File: src/rtl/enc_pkg.sv
// enc_pkg: shared definitions for the sequential request encoder.
//   - state_e   : encoder FSM states (IDLE, SERVE)
//   - CODE_W    : default code width
//   - N_REQ     : request line count derived from CODE_W
//   - IDLE_CODE : code value presented whenever valid is low
package enc_pkg;

  typedef enum logic [0:0] {
    IDLE  = 1'b0,
    SERVE = 1'b1
  } state_e;

  localparam int unsigned CODE_W = 3;
  localparam int unsigned N_REQ  = 2 ** CODE_W;

  localparam logic [CODE_W-1:0] IDLE_CODE = {CODE_W{1'b1}};

endpackage : enc_pkg

File: src/rtl/prio_find.sv
// prio_find: combinational lowest-set-bit finder.
// Bit 0 has the highest priority.
// Ports:
//   vec_i : input  [N-1:0]      candidate bit vector
//   idx_o : output [CODE_W-1:0] index of the lowest set bit (0 when none set)
//   any_o : output              high when at least one bit of vec_i is set
module prio_find #(
  parameter int unsigned CODE_W = 3,
  parameter int unsigned N      = 2 ** CODE_W
) (
  input  logic [N-1:0]      vec_i,
  output logic [CODE_W-1:0] idx_o,
  output logic              any_o
);

  // Scan from the top down so the lowest set bit is the last one to win.
  always_comb begin
    idx_o = {CODE_W{1'b0}};
    any_o = |vec_i;
    for (int i = N - 1; i >= 0; i--) begin
      idx_o = vec_i[i] ? i[CODE_W-1:0] : idx_o;
    end
  end

endmodule : prio_find

File: src/rtl/req_encoder_seq.sv
// req_encoder_seq: sequential 8-to-3 request encoder.
// Captures an active-low request vector and emits one code per pending
// request, lowest index first, over a valid/ready handshake.
// All outputs come straight from flops.
//
// Ports:
//   clk   : input              system clock, rising edge
//   rst   : input              asynchronous active-high reset
//   en_b  : input              active-low enable; high aborts / blocks capture
//   req_b : input  [N_REQ-1:0] active-low request lines
//   code  : output [CODE_W-1:0] index of the presented request
//   valid : output             code is valid
//   ready : input              consumer accepts code when valid && ready
//   busy  : output             snapshot still holds unserved requests
//   done  : output             one-cycle pulse when the last code is accepted
//
// Build option: define REQ_MERGE_EN to OR live requests into the pending set
// while serving; otherwise the captured snapshot is served unchanged.
module req_encoder_seq
  import enc_pkg::*;
#(
  parameter int unsigned       CODE_W    = enc_pkg::CODE_W,
  parameter int unsigned       N_REQ     = 2 ** CODE_W,
  parameter logic [CODE_W-1:0] IDLE_CODE = {CODE_W{1'b1}}
) (
  input  logic              clk,
  input  logic              rst,
  input  logic              en_b,
  input  logic [N_REQ-1:0]  req_b,
  output logic [CODE_W-1:0] code,
  output logic              valid,
  input  logic              ready,
  output logic              busy,
  output logic              done
);

  localparam logic [N_REQ-1:0] BIT0 = N_REQ'(1);

  state_e              state_q, state_d;
  logic [N_REQ-1:0]    pending_q, pending_d;
  logic [CODE_W-1:0]   code_q, code_d;
  logic                valid_q, valid_d;
  logic                busy_q, busy_d;
  logic                done_q, done_d;

  logic                accept_s;
  logic [N_REQ-1:0]    next_vec_s;
  logic [CODE_W-1:0]   find_idx_s;
  logic                find_any_s;

  // Candidate vector: raw requests when idle, remaining (and optionally merged) set when serving.
  always_comb begin
    accept_s   = valid_q & ready;
    next_vec_s = {N_REQ{1'b0}};
    if (state_q == IDLE) begin
      next_vec_s = ~req_b;
    end else begin
      next_vec_s = pending_q & ~(accept_s ? (BIT0 << code_q) : {N_REQ{1'b0}});
`ifdef REQ_MERGE_EN
      // Clear first, then merge, so a bit accepted and re-asserted stays pending.
      next_vec_s = next_vec_s | (en_b ? {N_REQ{1'b0}} : ~req_b);
`else
      next_vec_s = next_vec_s;
`endif
    end
  end

  prio_find #(
    .CODE_W (CODE_W),
    .N      (N_REQ)
  ) u_prio_find (
    .vec_i (next_vec_s),
    .idx_o (find_idx_s),
    .any_o (find_any_s)
  );

  // Next-state and next-output logic.
  always_comb begin
    state_d   = state_q;
    pending_d = pending_q;
    code_d    = code_q;
    valid_d   = valid_q;
    busy_d    = busy_q;
    done_d    = 1'b0;
    case (state_q)
      IDLE: begin
        if (!en_b && find_any_s) begin
          state_d   = SERVE;
          pending_d = next_vec_s;
          code_d    = find_idx_s;
          valid_d   = 1'b1;
          busy_d    = 1'b1;
        end else begin
          pending_d = {N_REQ{1'b0}};
          code_d    = IDLE_CODE;
          valid_d   = 1'b0;
          busy_d    = 1'b0;
        end
      end
      SERVE: begin
        if (en_b) begin
          // Abort drops everything, including an accept in this cycle; no done.
          state_d   = IDLE;
          pending_d = {N_REQ{1'b0}};
          code_d    = IDLE_CODE;
          valid_d   = 1'b0;
          busy_d    = 1'b0;
        end else if (!find_any_s) begin
          state_d   = IDLE;
          pending_d = {N_REQ{1'b0}};
          code_d    = IDLE_CODE;
          valid_d   = 1'b0;
          busy_d    = 1'b0;
          done_d    = 1'b1;
        end else begin
          pending_d = next_vec_s;
          // A presented code stays latched until it is accepted.
          code_d    = accept_s ? find_idx_s : code_q;
          valid_d   = 1'b1;
          busy_d    = 1'b1;
        end
      end
      default: begin
        state_d   = IDLE;
        pending_d = {N_REQ{1'b0}};
        code_d    = IDLE_CODE;
        valid_d   = 1'b0;
        busy_d    = 1'b0;
      end
    endcase
  end

  // State and output registers.
  always_ff @(posedge clk or posedge rst) begin
    if (rst) begin
      state_q   <= IDLE;
      pending_q <= {N_REQ{1'b0}};
      code_q    <= IDLE_CODE;
      valid_q   <= 1'b0;
      busy_q    <= 1'b0;
      done_q    <= 1'b0;
    end else begin
      state_q   <= state_d;
      pending_q <= pending_d;
      code_q    <= code_d;
      valid_q   <= valid_d;
      busy_q    <= busy_d;
      done_q    <= done_d;
    end
  end

  assign code  = code_q;
  assign valid = valid_q;
  assign busy  = busy_q;
  assign done  = done_q;

endmodule : req_encoder_seq

File: config.mk
export PLATFORM = ihp-sg13g2
export DESIGN_NAME = req_encoder_seq
export DESIGN_NICKNAME = d
export VERILOG_FILES = /design/src/rtl/enc_pkg.sv /design/src/rtl/prio_find.sv /design/src/rtl/req_encoder_seq.sv
export SDC_FILE = /design/constraint.sdc
export NUM_CORES = 1
export LEC_CHECK = 0
export ABC_AREA = 0
export BUFFER_PORTS_ARGS = -buffer_cell sg13g2_buf_4
export CAP_MARGIN = 20
export CORE_AREA = 18 18 81 84
export DETAILED_ROUTE_END_ITERATION = 7
export DIE_AREA = 0 0 99 102
export PLACE_DENSITY_LB_ADDON = 0.15
export SETUP_SLACK_MARGIN = 0.05
export SYNTH_ARGS = -nofsm -noshare
export SYNTH_HDL_FRONTEND = slang
export SYNTH_SLANG_ARGS = --single-unit
File: constraint.sdc
create_clock -name clk -period 2.6 [get_ports clk]
set_input_delay 0.13 -clock clk [delete_from_list [all_inputs] [get_ports clk]]
set_output_delay 0.13 -clock clk [all_outputs]
set_load 0.005 [all_outputs]
# == Word level (Yosys, flattened, before mapping) ==
# Cells that the tools add are included.
# totals
ff_bits,13
latch_bits,0
mem_bits_rw,0
mem_bits_ro,0
inputBits,12
output_inout_bits,6
word_cells,40
memories,0
# classes
n_addsub,0
mul,0
div_mod_pow,0
magnitude_cmp,0
n_eq_ne,1
shifts,1
n_mux,26
n_bitwise,5
reduce_logical,3
# ops
cell,count
$mux W8,5
$mux W3,12
$not A8 Y8,2
$pmux W8 S2,1
$and A8 B8 Y8,1
$reduce_or A8 Y1,1
$shl A1 B3 Y8 const A,1
$mux W1,6
$pmux W3 S2,1
$ne A4 B4 Y1 const B,1
$pmux W1 S2,1
$and A1 B1 Y1,1
$logic_and A1 B1 Y1,1
$logic_not A1 Y1,1
$not A1 Y1,1

# == Logic depth before layout (Yosys ltp) ==
# Gate-level depths: netlist of run 1.
# logic_depth
ltp_word,17
depth_mapped,7
depth_no_buf,6

# == By module ==
# From an unflattened synthesis of run 1, not the netlist that was laid out.
# hier_totals
cells_unflattened,94
area_unflattened_um2,1389.8
# by_module_without_submodules
module,instances,cells_each,area_each_um2,seq_area_each_um2
req_encoder_seq,1,78,1235.6,636.9
prio_find,1,16,154.2,0.0

# == Worst setup path after synthesis of run 1 ==
# No wires, ideal clock.
# synth_timing
path_kind,flip-flop to flip-flop
startpoint,reg code_q[0] (netlist: code[0])
endpoint,reg code_q[1] (netlist: code[1])
setup_ns,0.120
arrival_ns,1.075
required_time_ns,2.480
slack_ns,1.405
stages_incl_launch_ff,7
n_path_buf,0
period_less_slack_ns,1.195
cell_sequence,dfrbpq_1 and2_1 nand2_2 a221oi_1 nand4_1 a221oi_1 nand2b_1
# synth_between
elab_chain_len,17
elab_cells_between_ends,21
cone_classes,1 x eq/ne; 1 x shift; 15 x mux; 2 x bitwise; 2 x reduce/logical
# synth_lines
element,line_no,source
start: declaration,req_encoder_seq.sv:41,"logic [CODE_W-1:0] code_q, code_d;"
start signal: assignment,req_encoder_seq.sv:145,code_q <= code_d;
$shl A1 B3 Y8 *,req_encoder_seq.sv:58,next_vec_s = pending_q & ~(accept_s ? (BIT0 << code_q) : {N_REQ{1'b0}});
$mux W8 *,req_encoder_seq.sv:58,
$not A8 Y8 *,req_encoder_seq.sv:58,
$and A8 B8 Y8 *,req_encoder_seq.sv:58,
$mux W8 *,req_encoder_seq.sv:55,if (state_q == IDLE) begin
$mux W3 (8 in series),prio_find.sv:21,idx_o = vec_i[i] ? i[CODE_W-1:0] : idx_o;
$mux W3,req_encoder_seq.sv:118,code_d = accept_s ? find_idx_s : code_q;
$mux W3,req_encoder_seq.sv:108,end else if (!find_any_s) begin
$mux W3,req_encoder_seq.sv:101,if (en_b) begin
$pmux W3 S2,req_encoder_seq.sv:85,case (state_q)
# Every way passes the cells marked *; elsewhere a longest branch is shown, timed or not. The select of a mux whose other input is x is not followed.
# A chain may end at the register's enable or synchronous reset.

==> results.md, run 1 <==
Status:
- The run finished with clean final reports.

Timing:
- The ratio of final minimum period to clock period is 0.616.
- Across all setup checks in the final design, the least slack found is about 1.0 ns.
- The worst slew slack as a fraction of its limit is 0.895.
- The final hold violation count is 0.
- The achievable frequency is approximately 0.62 GHz.
- The final worst clock skew is 0.00494 ns.
- The slew at the pin closest to its max-slew limit is 0.263 ns.
- The smallest hold slack is about 0.095 ns.
- The sum of negative setup slack is 0 ns.
- The number of pins with negative max-slew slack in the final report was 0.
- The clock period could shrink to roughly 1.6 ns.
- The count of final setup violators is 0.
- The max-fanout violation count was 0.
- Setup repair after global routing left no endpoint under its margin.

Clock tree:
- The later pin in the worst-skew pair is clocked with a latency of 0.17 ns.
- The depth of the CTS H-tree is 1.
- The maximum clock path buffer count is 2.
- The count of hold buffers inserted by post-cts repair is 0.
- The CTS tree is built.
- The clock-pin slew of the registers on the worst-case setup and hold paths is 0.08 ns.
- The TritonCTS sink count is 13.
- The number of gates resized after CTS was 0.
- The clock root buffer is buf_2.
- The number of setup buffers added after CTS is 0.
- The number of clock buffers added by TritonCTS is 3.

Yosys:
- The area of the mapped netlist is approximately 1400 sq um.
- The largest total area in the synthesized netlist belongs to dfrbpq_1.
- The commonest cells after synthesis are 14 x a21oi_1, 14 x nor2_1, 13 x dfrbpq_1.
- For this run, the number of Yosys warnings is 1.
- The fraction of the yosys area taken by sequential cells is 0.454.
- The number of different library cells in the post-synthesis netlist is 24.
- The synthesized design contains 13 register bits.
- By area the synthesized netlist is led by dfrbpq_1 45%, a21oi_1 9.1%, nor2_1 7.2%.
- Synthesis produced a netlist with a net count of roughly 110.
- Synthesis handed over a netlist of 99 instances.
- Of the post-synthesis cell area, the dominant cell type holds 0.454.
- The post-synthesis area per instance is ~14 sq um.
- For this run, the leading register cell type out of synthesis is dfrbpq_1.

Global routing:
- The number of global-route vias before repair came to 769.
- In the global route stage, Metal3 resource usage came out at 0.0650.
- The maximum number of pins on one net before global-route repair is 9.
- The number of antenna violations at the first check in global routing is 0.
- The total overflow left after global routing is 0.
- The global routing stage identified its most utilized layer as Metal2.
- In the global route stage, Metal4 resource usage came out at 0.
- The first-pass GRT wire length is between 4000 and 5000 microns.
- In the global route stage, Metal2 resource usage came out at 0.101.
- For this run, the total global-route usage over all layers was measured as 0.0407.

Critical path:
- STA classifies the critical path endpoint as a flop.
- The arrival time reported for the critical path endpoint is about 1.7 ns.
- The endpoint required time on the critical path is ~2.7 ns.
- In this design, the largest share of critical-path delay is due to compound AO/OA/AOI/OAI gates.
- STA classifies the critical path startpoint as a flop.
- Traced cell by cell, the critical path runs through buf_1 > buf_1 > inv_2 > a221oi_1 > nand4_1 > a221oi_1 > nand2b_1.
- The buffers plus inverters on the worst setup path is 3.
- For this run, the slowest stage of the critical path takes about 0.30 ns.
- The path type of the worst setup path is flop to flop.
- The library cell contributing the largest single delay on the critical path is nand4_1.
- Along the worst path, the maximum fanout reaches 7.

Detailed routing:
- The detail-routed via count per cell is approximately 5.9.
- Summed over all layers, the routed wires come to 2740 microns.
- The first detailed-routing pass ran for 4 iterations.
- The number of DRC violations after detailed-routing iteration 0 is 60.
- In this run the remaining antenna-violating nets after routing total 0.
- For this block, the via count after detailed routing is ~720.
- Dividing the detail-routed wire length by the instance count gives roughly 23 microns.
- The number of remaining DRC errors is 0.

Finish:
- In the final layout, the share of cells above drive strength 1 is 0.215.
- Relative to the synthesized area, the layout overhead comes to 19.9%.
- The final-layout fill cell count is between 200 and 300.
- The antenna cell count is 0.
- After the last flow step, the layout net total stands at approximately 130.

Die:
- Tap insertion was completed with 0 tapcells.
- The vertical die dimension is 102 microns.
- The number of core rows is 17.
- The core area is around 4000 sq um.
- The area of the die is between 10,000 and 15,000 sq um.
- The overall die width is ~99 microns.
- The initial core utilization is 0.350.
- The number of top-level design ports is 18.

Placed design:
- The HPWL after detailed placement is roughly 2300 microns.
- Before CTS, the worst setup slack after placement is between 1 and 1.5 ns.
- Buffers placed on the I/O ports in this run total 17.
- The congestion estimate from routability-driven global placement came to 0.490.

Power and ir drop:
- The largest vdd supply drop is a little under 2000 uV.
- The cell leakage power is 151 nW.
- Total power for the finished layout comes to 434 uW.
- The power density over cell area is about 260 nW/um^2.

Flow run:
- Max-cap violations in this run came to 0.

Hold path:
- The class of the tightest hold or removal check is input pin to flop.
-- kinds of logic (layout without fill, tap and decap cells) --
group / count (synthesis) / in the layout / synth area share
buffers and inverters: 15 / 37 / 0.0699
and+or+nand+nor: 47 / 47 / 0.295
DFF: 13 / 13 / 0.454
AOI/OAI and AO/OA: 24 / 24 / 0.181
-- metrics by stage --
stage | util | instances | area, sq um
floorplan | - | 99 | 1400
global placement | 0.411 | 117 | 1650
detailed placement | 0.411 | 117 | 1650
CTS | 0.419 | 121 | 1680
global route | 0.419 | 121 | 1680
finish | 0.419 | 121 | 1680
-- worst paths after layout --
path / slack [ns] / to / cells past startpoint / from
max: 1.0 / code[1] / 7 / busy
min: 0.09 / pending_q[4] / 2 / en_b
max reg2reg: 1.0 / code[1] / 7 / busy
min reg2reg: 0.37 / code[2] / 2 / code[2]
max in group asynchronous: 2.02 / pending_q[3] / 3 / rst
min in group asynchronous: 0.26 / code[2] / 2 / rst
-- report_power, final --
group	switching (mW)	internal, mW
clock	0.0408	0.0244
combinational	0.0390	0.0374
sequential	0.00716	0.285
total	0.0870	0.346
-- area by class of cell --
class	instances	area, sq um	share of cell area
Clock buffer	3	27.2	0.0162
Sequential cell	13	637	0.379
Inverter	11	61.7	0.0367
Timing Repair Buffer	22	283	0.168
Multi-Input combinational cell	71	668	0.397
Clock inverter	1	5.44	0.00324
-- placed cells by master (no fill, tap or decap) --
| master | instances |
|---|---|
| buf_4 | 17 |
| nor2_1 | 14 |
| a21oi_1 | 14 |
| dfrbpq_1 | 13 |
| inv_1 | 11 |
| nand2_1 | 7 |
| and2_1 | 5 |
| buf_1 | 5 |
| a221oi_1 | 4 |
| nor3_1 | 3 |
| a21o_1 | 3 |
| or2_1 | 3 |
| buf_2 | 3 |
| nor2b_1 | 2 |
| nor2b_2 | 2 |
| nand3_1 | 2 |
| a22oi_1 | 2 |
| nand4_1 | 2 |
| nand2b_1 | 2 |
| nor4_1 | 2 |
| inv_2 | 1 |
| and2_2 | 1 |
| nor3_2 | 1 |
| nand2_2 | 1 |
| o21ai_1 | 1 |
-- per-layer routing --
| layer | up-vias | routed length (microns) |
|---|---|---|
| Metal3 | 3 | 1230 |
| Metal5 | - | 0 |
| Metal1 | 390 | - |
| Metal2 | 325 | 1510 |
| Metal4 | 0 | 7 |
-- sequential cells by signal, indices dropped and copies added, names as in the netlist --
| name | flops |
|---|---|
| code | 3 |
| pending_q | 8 |
| done | 1 |
| busy | 1 |
Note: power is estimated with default switching activity, not from simulation.
==> inputs of run 2 (changes only) <==
ABC_AREA = 1   (was 0)
clock period = 1.5 ns   (was 2.6 ns; I/O delays follow)
==> run 2 against run 1 <==
Combinational power grew 77%; fmax grew 27%; hold slack lost 0.057 ns; critical path type unchanged; clock power grew 73%; critical path depth grew 3; sequential power grew 73%; highest routed layer unchanged.
==> results.md, run 2 <==
Global routing:
- The number of global-route vias before repair is 714 (was 769).
- The first-pass GRT wire length is 4100 microns (was 4460 microns).
- The total congestion overflow came to 0 (unchanged).
- The total routing resource utilization after global routing was 0.0371 (was 0.0407).
- The number of antenna violations at the first check in global routing is 0 (unchanged).
- The maximum number of pins on one net before global-route repair is 9 (unchanged).

Timing:
- The post-route minimum period is 1.26 ns (was 1.60 ns).
- Setup repair after global routing missed its margin: false (unchanged).
- The slew at the pin closest to its max-slew limit came to 0.309 ns (was 0.263 ns).
- The worst slew slack as a fraction of its limit is 0.877 (was 0.895).
- The minimum setup slack in the final design is 0.237 ns (was 0.998 ns).
- The sum of negative setup slack is 0 ns (unchanged).
- The ratio of final minimum period to clock period came to 0.842 (was 0.616).
- The number of pins with negative max-slew slack in the final report is 0 (unchanged).
- The final worst clock skew came to 0.00310 ns (was 0.00494 ns).
- The count of final setup violators is 0 (unchanged).
- The final hold violation count was 0 (unchanged).
- The max-fanout violation count is 0 (unchanged).
- The smallest hold slack came to 0.0379 ns (was 0.0946 ns).
- The achievable frequency is 0.792 GHz (was 0.624 GHz).

Power and ir drop:
- The power density over cell area is 440 nW/um^2 (was 258 nW/um^2).
- The power consumption is 753 uW (was 434 uW).
- The cell leakage power was 149 nW (was 151 nW).
- The largest vdd supply drop is 3010 uV (was 1960 uV).

Critical path:
- The largest stage delay on the critical path is 0.27 ns (was 0.30 ns).
- Ordered cell list for the critical path: nand2_2 > nor2_2 > nand2_1 > a21oi_2 > nand2_2 > nor2_2 > nand2_2 > a21oi_2 > nor2b_1 > nor2b_1 (was buf_1 > buf_1 > inv_2 > a221oi_1 > nand4_1 > a221oi_1 > nand2b_1).
- The cell seen most often among critical-path stages is nand2_2.
- The library cell contributing the largest single delay on the critical path is dfrbpq_1 (was nand4_1).
- The type of element capturing the critical path is a flop (unchanged).
- The arrival time reported for the critical path endpoint is 1.34 ns (was 1.66 ns).
- The path type of the worst setup path is flop to flop (unchanged).
- The depth of the most critical reg-to-reg path is 10 (was 7).
- The critical-path maximum fanout is 8 (was 7).
- The slack of the worst reg-to-reg path is 0.24 ns (was 1.0 ns).
- The endpoint required time on the critical path was 1.57 ns (was 2.66 ns).
- The startpoint class of the critical path is a flop (unchanged).

Yosys:
- The number of different library cells in the post-synthesis netlist is 19 (was 24).
- The dominant register cell in the synthesized netlist is dfrbpq_1 (unchanged).
- The top cell type by total area after synthesis is dfrbpq_1 (unchanged).
- The most common cell in the synthesized netlist is nor2_1.
- The instance count of the mapped netlist is 108 (was 99).
- Commonest cells post-synth: 21 x nor2_1, 18 x nand2_1, 13 x dfrbpq_1, 13 x inv_1, 8 x nand2_2 (was 14 x a21oi_1, 14 x nor2_1, 13 x dfrbpq_1).
- Synth top area cells: dfrbpq_1 44%, nor2_1 11%, nand2_1 9.0% (was dfrbpq_1 45%, a21oi_1 9.1%, nor2_1 7.2%).
- The portion of synthesized cell area occupied by the leading cell type is 0.439 (was 0.454).
- The number of warnings printed during yosys synthesis is 1 (unchanged).
- The synthesized net count is 120 (was 111).
- The fraction of the yosys area taken by sequential cells is 0.439 (was 0.454).
- The area of the mapped netlist is 1450 sq um (was 1400 sq um).
- The post-synthesis area per instance is 13.4 sq um (was 14.2 sq um).
- The count of state elements after synthesis is 13 (unchanged).

Placed design:
- The placement-stage cell area came to 1680 sq um (was 1650 sq um).
- The port buffer count came to 17 (unchanged).
- The HPWL after detailed placement is 2130 microns (was 2280 microns).
- The global placement routability congestion is 0.471 (was 0.490).
- The worst setup slack before clock tree synthesis is 0.260 ns (was 1.03 ns).
- The cell total after placement is 125 (was 117).

Clock tree:
- The TritonCTS sink count is 13 (unchanged).
- The maximum clock path buffer count is 2 (unchanged).
- The clock latency on the worst-skew pair is 0.17 ns (about the same).
- The number of setup buffers added after CTS came to 0 (unchanged).
- The depth of the CTS H-tree came to 1 (unchanged).
- The number of gates given a new drive strength after cts is 0 (unchanged).
- The number of clock buffers inserted by TritonCTS is 3 (unchanged).
- The count of hold buffers inserted by post-cts repair is 0 (unchanged).
- The clock-pin slew of the registers on the worst-case setup and hold paths is 0.08 ns (about the same).
- The clock root buffer is buf_2 (unchanged).
- The CTS tree is built (unchanged).

Finish:
- Commonest non-fill, non-tap cells in the layout: 21 x nor2_1, 18 x nand2_1, 17 x buf_4 (was 17 x buf_4, 14 x nor2_1, 14 x a21oi_1).
- The number of nets in the layout is 142 (was 134).
- The antenna cell count is 0 (unchanged).
- The most common library cell in the layout ignoring fill and taps is nor2_1 (was buf_4).
- The core occupancy in the finished layout is 0.427 (was 0.419).
- The layout cell share with drive strength beyond 1 was 0.318 (was 0.215).
- The synthesis-to-finish area growth is 18.0% (was 19.9%).
- The flip-flop count of the largest register after layout is 8 (unchanged).
- The register containing the most flip-flops in the final layout is pending_q (unchanged).
- The number of standard cells in the layout, taps in and fillers out is 129 (was 121).
- The final non-filler cell area is 1710 sq um (was 1680 sq um).

Die:
- The initial core utilization is 0.362 (was 0.350).
- The area of the die was 10,100 sq um (unchanged).
- The number of tap cells inserted is 0 (unchanged).
- The number of top-level design ports was 18 (unchanged).
- The overall die width is 99 microns (unchanged).
- The vertical die dimension is 102 microns (unchanged).
- The core area is 4010 sq um (unchanged).
- The number of core rows came to 17 (unchanged).

Status:
- Result of the run: complete, no violations (unchanged).

Detailed routing:
- The routed length per instance is 19.3 microns (was 22.6 microns).
- The number of DRC violations after detailed-routing iteration 0 came to 43 (was 60).
- The final routed wirelength across all metal layers is 2500 microns (was 2740 microns).
- The remaining number of nets flagged by the antenna check after routing was 0 (unchanged).
- The number of iterations in the first detailed-routing pass is 4 (unchanged).
- The detail-routed via count per cell came to 5.29 (was 5.93).
- The count of vias placed by the detailed router is 682 (was 718).
- The number of remaining DRC errors is 0 (unchanged).

Hold path:
- The instance count along the most critical hold path was 2 (unchanged).
- The class of the tightest hold or removal check was input pin to flop (unchanged).

Flow run:
- The max-capacitance violation count was 0 (unchanged).
[run 2: cell count changes in the layout (fill, tap and decap cells not counted), moves of 2 or more]
cell      before  now
a221oi_1       4    0
inv_1         11   14
nor4_1         2    0
a21oi_2        0    5
nor2_1        14   21
a21o_1         3    0
or2_1          3    0
a22oi_1        2    0
nand2_1        7   18
nor2_2         0    6
and2_1         5    0
nand2_2        1    8
a21oi_1       14    7
nand4_1        2    0
[run 2: final timing paths]
| path | from | to |
|---|---|---|
| max in group asynchronous | rst | busy |
| worst min-delay path | en_b | pending_q[2] |
| worst min register to register | code[2] | code[2] |
| worst max-delay path | busy | code[0] |
| min in group asynchronous | rst | code[2] |
| worst max register to register | busy | code[0] |
[run 2: final cells by class]
type                       instances  area, sq um
clock buffer                       3         27.2
clock inverter                     1         5.44
fill                             270         2300
inverter                          14         78.0
multi-input combinational         77          688
sequential                        13          637
timing repair buffer              21          276
[run 2: worst max-delay path, delay by kind of cell (launching register included)]
family	cells	cell delay (ns)
AOI/OAI and AO/OA	2	0.19
DFF	1	0.27
and+or+nand+nor	8	0.71
[run 2: logic make-up after synthesis]
logic type | synth area share
simple gates | 0.368
flops | 0.439
compound gates | 0.106
buf+inv | 0.0864
[run 2: power by group]
group          switching (mW)  internal [mW]
combinational          0.0734         0.0619
clock                  0.0707         0.0423
sequential             0.0111          0.493
[run 2: layer usage]
layer	wire length [microns]	up-vias	global-route usage
Metal5	0	-	0
Metal3	1070	12	0.0557
Metal4	38	0	0
Metal2	1390	288	0.0969
Metal1	-	382	-
==> inputs of run 3 (changes only) <==
clock period = 1.1 ns   (was 1.5 ns; I/O delays follow)
==> run 3 against run 2 <==
The run now ends with setup timing unresolved; power is 46% higher; global-route usage is 0.83 points higher; design area is 17% higher; via count is 16% higher; first-iteration DRC count is 30% higher; combinational power is 82% higher; die area stayed put; largest cell class unchanged; highest routed layer unchanged.
==> results.md, run 3 (synthesis gave the netlist of run 2 again) <==
Status:
- Result of the run: finished with violations (was complete, no violations).
- The final reports fail on setup timing.

Clock tree:
- The clock latency on the worst-skew pair is 0.18 ns (was 0.17 ns).
- The maximum clock path buffer count is 2 (unchanged).
- The clock-pin slew of the registers on the worst-case setup and hold paths is 0.09 ns (was 0.08 ns).
- The number of clock buffers inserted by TritonCTS was 3 (unchanged).
- The clock root buffer is buf_2 (unchanged).
- The TritonCTS sink count came to 13 (unchanged).
- The depth of the CTS H-tree is 1 (unchanged).
- The CTS tree is built (unchanged).

Timing:
- The achievable frequency came to 0.850 GHz (was 0.792 GHz).
- The final worst clock skew is 0.00682 ns (was 0.00310 ns).
- The max-fanout violation count is 0 (unchanged).
- The count of final setup violators is 4 (was 0).
- The post-route minimum period came to 1.18 ns (was 1.26 ns).
- The smallest hold slack came to 0.0167 ns (was 0.0379 ns).
- Setup repair after global routing missed its margin: true (was false).
- The number of pins with negative max-slew slack in the final report is 0 (unchanged).
- The final hold violation count is 0 (unchanged).
- The worst slew slack as a fraction of its limit is 0.919 (was 0.877).
- The minimum setup slack in the final design was -0.0770 ns (was 0.237 ns).
- The ratio of final minimum period to clock period is 1.07 (was 0.842).
- The slew at the pin closest to its max-slew limit is 0.202 ns (was 0.309 ns).

Detailed routing:
- The number of DRC violations after detailed-routing iteration 0 was 56 (was 43).
- The detail-routed via count per cell is 4.89 (was 5.29).
- The number of remaining DRC errors is 0 (unchanged).
- The Metal3 routed wirelength is 1250 microns (was 1070 microns).
- The wire length on Metal2 is 1690 microns (was 1390 microns).
- The count of vias placed by the detailed router is 788 (was 682).
- The routed length per instance is 18.7 microns (was 19.3 microns).
- The final routed wirelength across all metal layers is 3000 microns (was 2500 microns).
- The number of iterations in the first detailed-routing pass is 4 (unchanged).
- The remaining number of nets flagged by the antenna check after routing is 0 (unchanged).
- The routed wire length on Metal4 is 61 microns (was 38 microns).

Global routing:
- The maximum number of pins on one net before global-route repair is 9 (unchanged).
- The number of antenna violations at the first check in global routing is 0 (unchanged).
- The total congestion overflow came to 0 (unchanged).
- The first-pass GRT wire length was 4910 microns (was 4100 microns).
- The total routing resource utilization after global routing is 0.0455 (was 0.0371).
- The number of global-route vias before repair is 816 (was 714).

Die:
- The overall die width is 99 microns (unchanged).
- The core area is 4010 sq um (unchanged).
- The area of the die was 10,100 sq um (unchanged).
- The vertical die dimension is 102 microns (unchanged).
- The number of core rows is 17 (unchanged).
- The initial core utilization came to 0.362 (unchanged).
- The number of top-level design ports is 18 (unchanged).
- The number of tap cells inserted is 0 (unchanged).

Critical path:
- The library cell contributing the largest single delay on the critical path is dfrbpq_2 (was dfrbpq_1).
- The depth of the most critical reg-to-reg path is 10 (unchanged).
- The slack of the worst reg-to-reg path is -0.08 ns (was 0.24 ns).
- The family with the most delay on the worst path is simple AND/OR/NAND/NOR gates (unchanged).
- The beginning of the worst register-to-register path is busy (unchanged).
- The arrival time reported for the critical path endpoint is 1.26 ns (was 1.34 ns).
- The endpoint required time on the critical path is 1.18 ns (was 1.57 ns).
- The type of element capturing the critical path is a flop (unchanged).
- Ordered cell list for the critical path: nand2_2 > nor2_2 > a21oi_1 > nor2_2 > nand2_2 > nor2_2 > nand2_2 > a21oi_2 > nor2b_1 > nor2b_1 (was nand2_2 > nor2_2 > nand2_1 > a21oi_2 > nand2_2 > nor2_2 > nand2_2 > a21oi_2 > nor2b_1 > nor2b_1).
- The critical-path maximum fanout is 6 (was 8).
- The path type of the worst setup path is flop to flop (unchanged).
- The endpoint of the worst register-to-register path is code[0] (unchanged).
- The largest stage delay on the critical path is 0.23 ns (was 0.27 ns).
- The startpoint class of the critical path is a flop (unchanged).
- The buffers plus inverters on the worst setup path is 0 (unchanged).

Placed design:
- The global placement routability congestion is 0.477 (was 0.471).
- The port buffer count is 17 (unchanged).
- The worst setup slack before clock tree synthesis is -0.0957 ns (was 0.260 ns).
- The HPWL after detailed placement was 2480 microns (was 2130 microns).

Hold path:
- The instance count along the most critical hold path is 2 (unchanged).
- The class of the tightest hold or removal check is input pin to flop (unchanged).
- The start point of the worst hold path is en_b (unchanged).
- The worst-case hold path end point was pending_q[7] (was pending_q[2]).

Finish:
- The layout cell share with drive strength beyond 1 is 0.342 (was 0.318).
- The antenna cell count came to 0 (unchanged).
- The synthesis-to-finish area growth is 37.5% (was 18.0%).
- The most common library cell in the layout ignoring fill and taps is buf_1 (was nor2_1).
- The flip-flop count of the largest register after layout is 8 (unchanged).
- The final-layout fill cell count is 257 (was 270).
- Commonest non-fill, non-tap cells in the layout: 33 x buf_1, 19 x nor2_1, 18 x buf_4 (was 21 x nor2_1, 18 x nand2_1, 17 x buf_4).
- The register containing the most flip-flops in the final layout is pending_q (unchanged).
- The number of nets in the layout was 174 (was 142).

Power and ir drop:
- The largest vdd supply drop is 5440 uV (was 3010 uV).
- The power density over cell area came to 553 nW/um^2 (was 440 nW/um^2).
- The cell leakage power is 134 nW (was 149 nW).

Flow run:
- The max-capacitance violation count is 0 (unchanged).
## run 3: per-stage QoR
step | utilization | TNS [ns] | cell area (sq um) | std cells | power (mW)
detailed placement | 0.474 | -0.316 | 1900 | 153 | 0.933
finish | 0.497 | -0.239 | 1990 | 161 | 1.10
floorplan | - | -0.0445 | 1460 | 108 | 0.819
CTS | 0.490 | -0.235 | 1960 | 159 | 1.10
global placement | 0.474 | -0.185 | 1900 | 153 | 0.929
global route | 0.497 | -0.775 | 1990 | 161 | 1.15
## run 3: layout make-up
class | instances | area [sq um] | area share
Clock buffer | 3 | 27.2 | 0.0136
Clock inverter | 1 | 5.44 | 0.00273
Inverter | 14 | 78.0 | 0.0391
Multi-Input combinational cell | 77 | 722 | 0.362
Sequential cell | 13 | 642 | 0.322
Timing Repair Buffer | 53 | 519 | 0.260
## run 3: routing by layer
metal,share of wire,vias up,GRT usage
Metal2,0.56,330,0.122
Metal1,-,446,-
Metal5,0,-,0
Metal4,0.020,0,0
Metal3,0.42,12,0.0654
## run 3: worst max path at each step
stage            start  endpoint  slack [ns]  cells past startpoint
2_1_floorplan     busy   code[0]       -0.02                     11
3_3_place_gp   code[0]   code[0]       -0.06                     12
3_5_place_dp   code[0]   code[0]        -0.1                     12
4_1_cts        code[2]   code[0]       -0.07                     11
5_1_grt           busy   code[0]       -0.19                     10
6_report          busy   code[0]       -0.08                     10
## run 3: where the power goes
group	switching (mW)	total, mW	internal, mW
sequential	0.0136	0.689	0.675
clock	0.110	0.168	0.0580
combinational	0.126	0.246	0.121
total	0.249	1.10	0.854
## run 3: timing repair
item / in CTS / in global routing
setup endpoints to repair: 5 / 5
resized for setup: 5 / 4
hold buffers: 0 / 0
pin swaps: 6 / 1
setup buffers: 2 / 2
## run 3: worst register-to-register path: cells and delay by family, from the launching register on
kind | cells | stage delay [ns]
flip-flops | 1 | 0.23
AO/OA/AOI/OAI | 2 | 0.18
AND/OR/NAND/NOR | 8 | 0.67
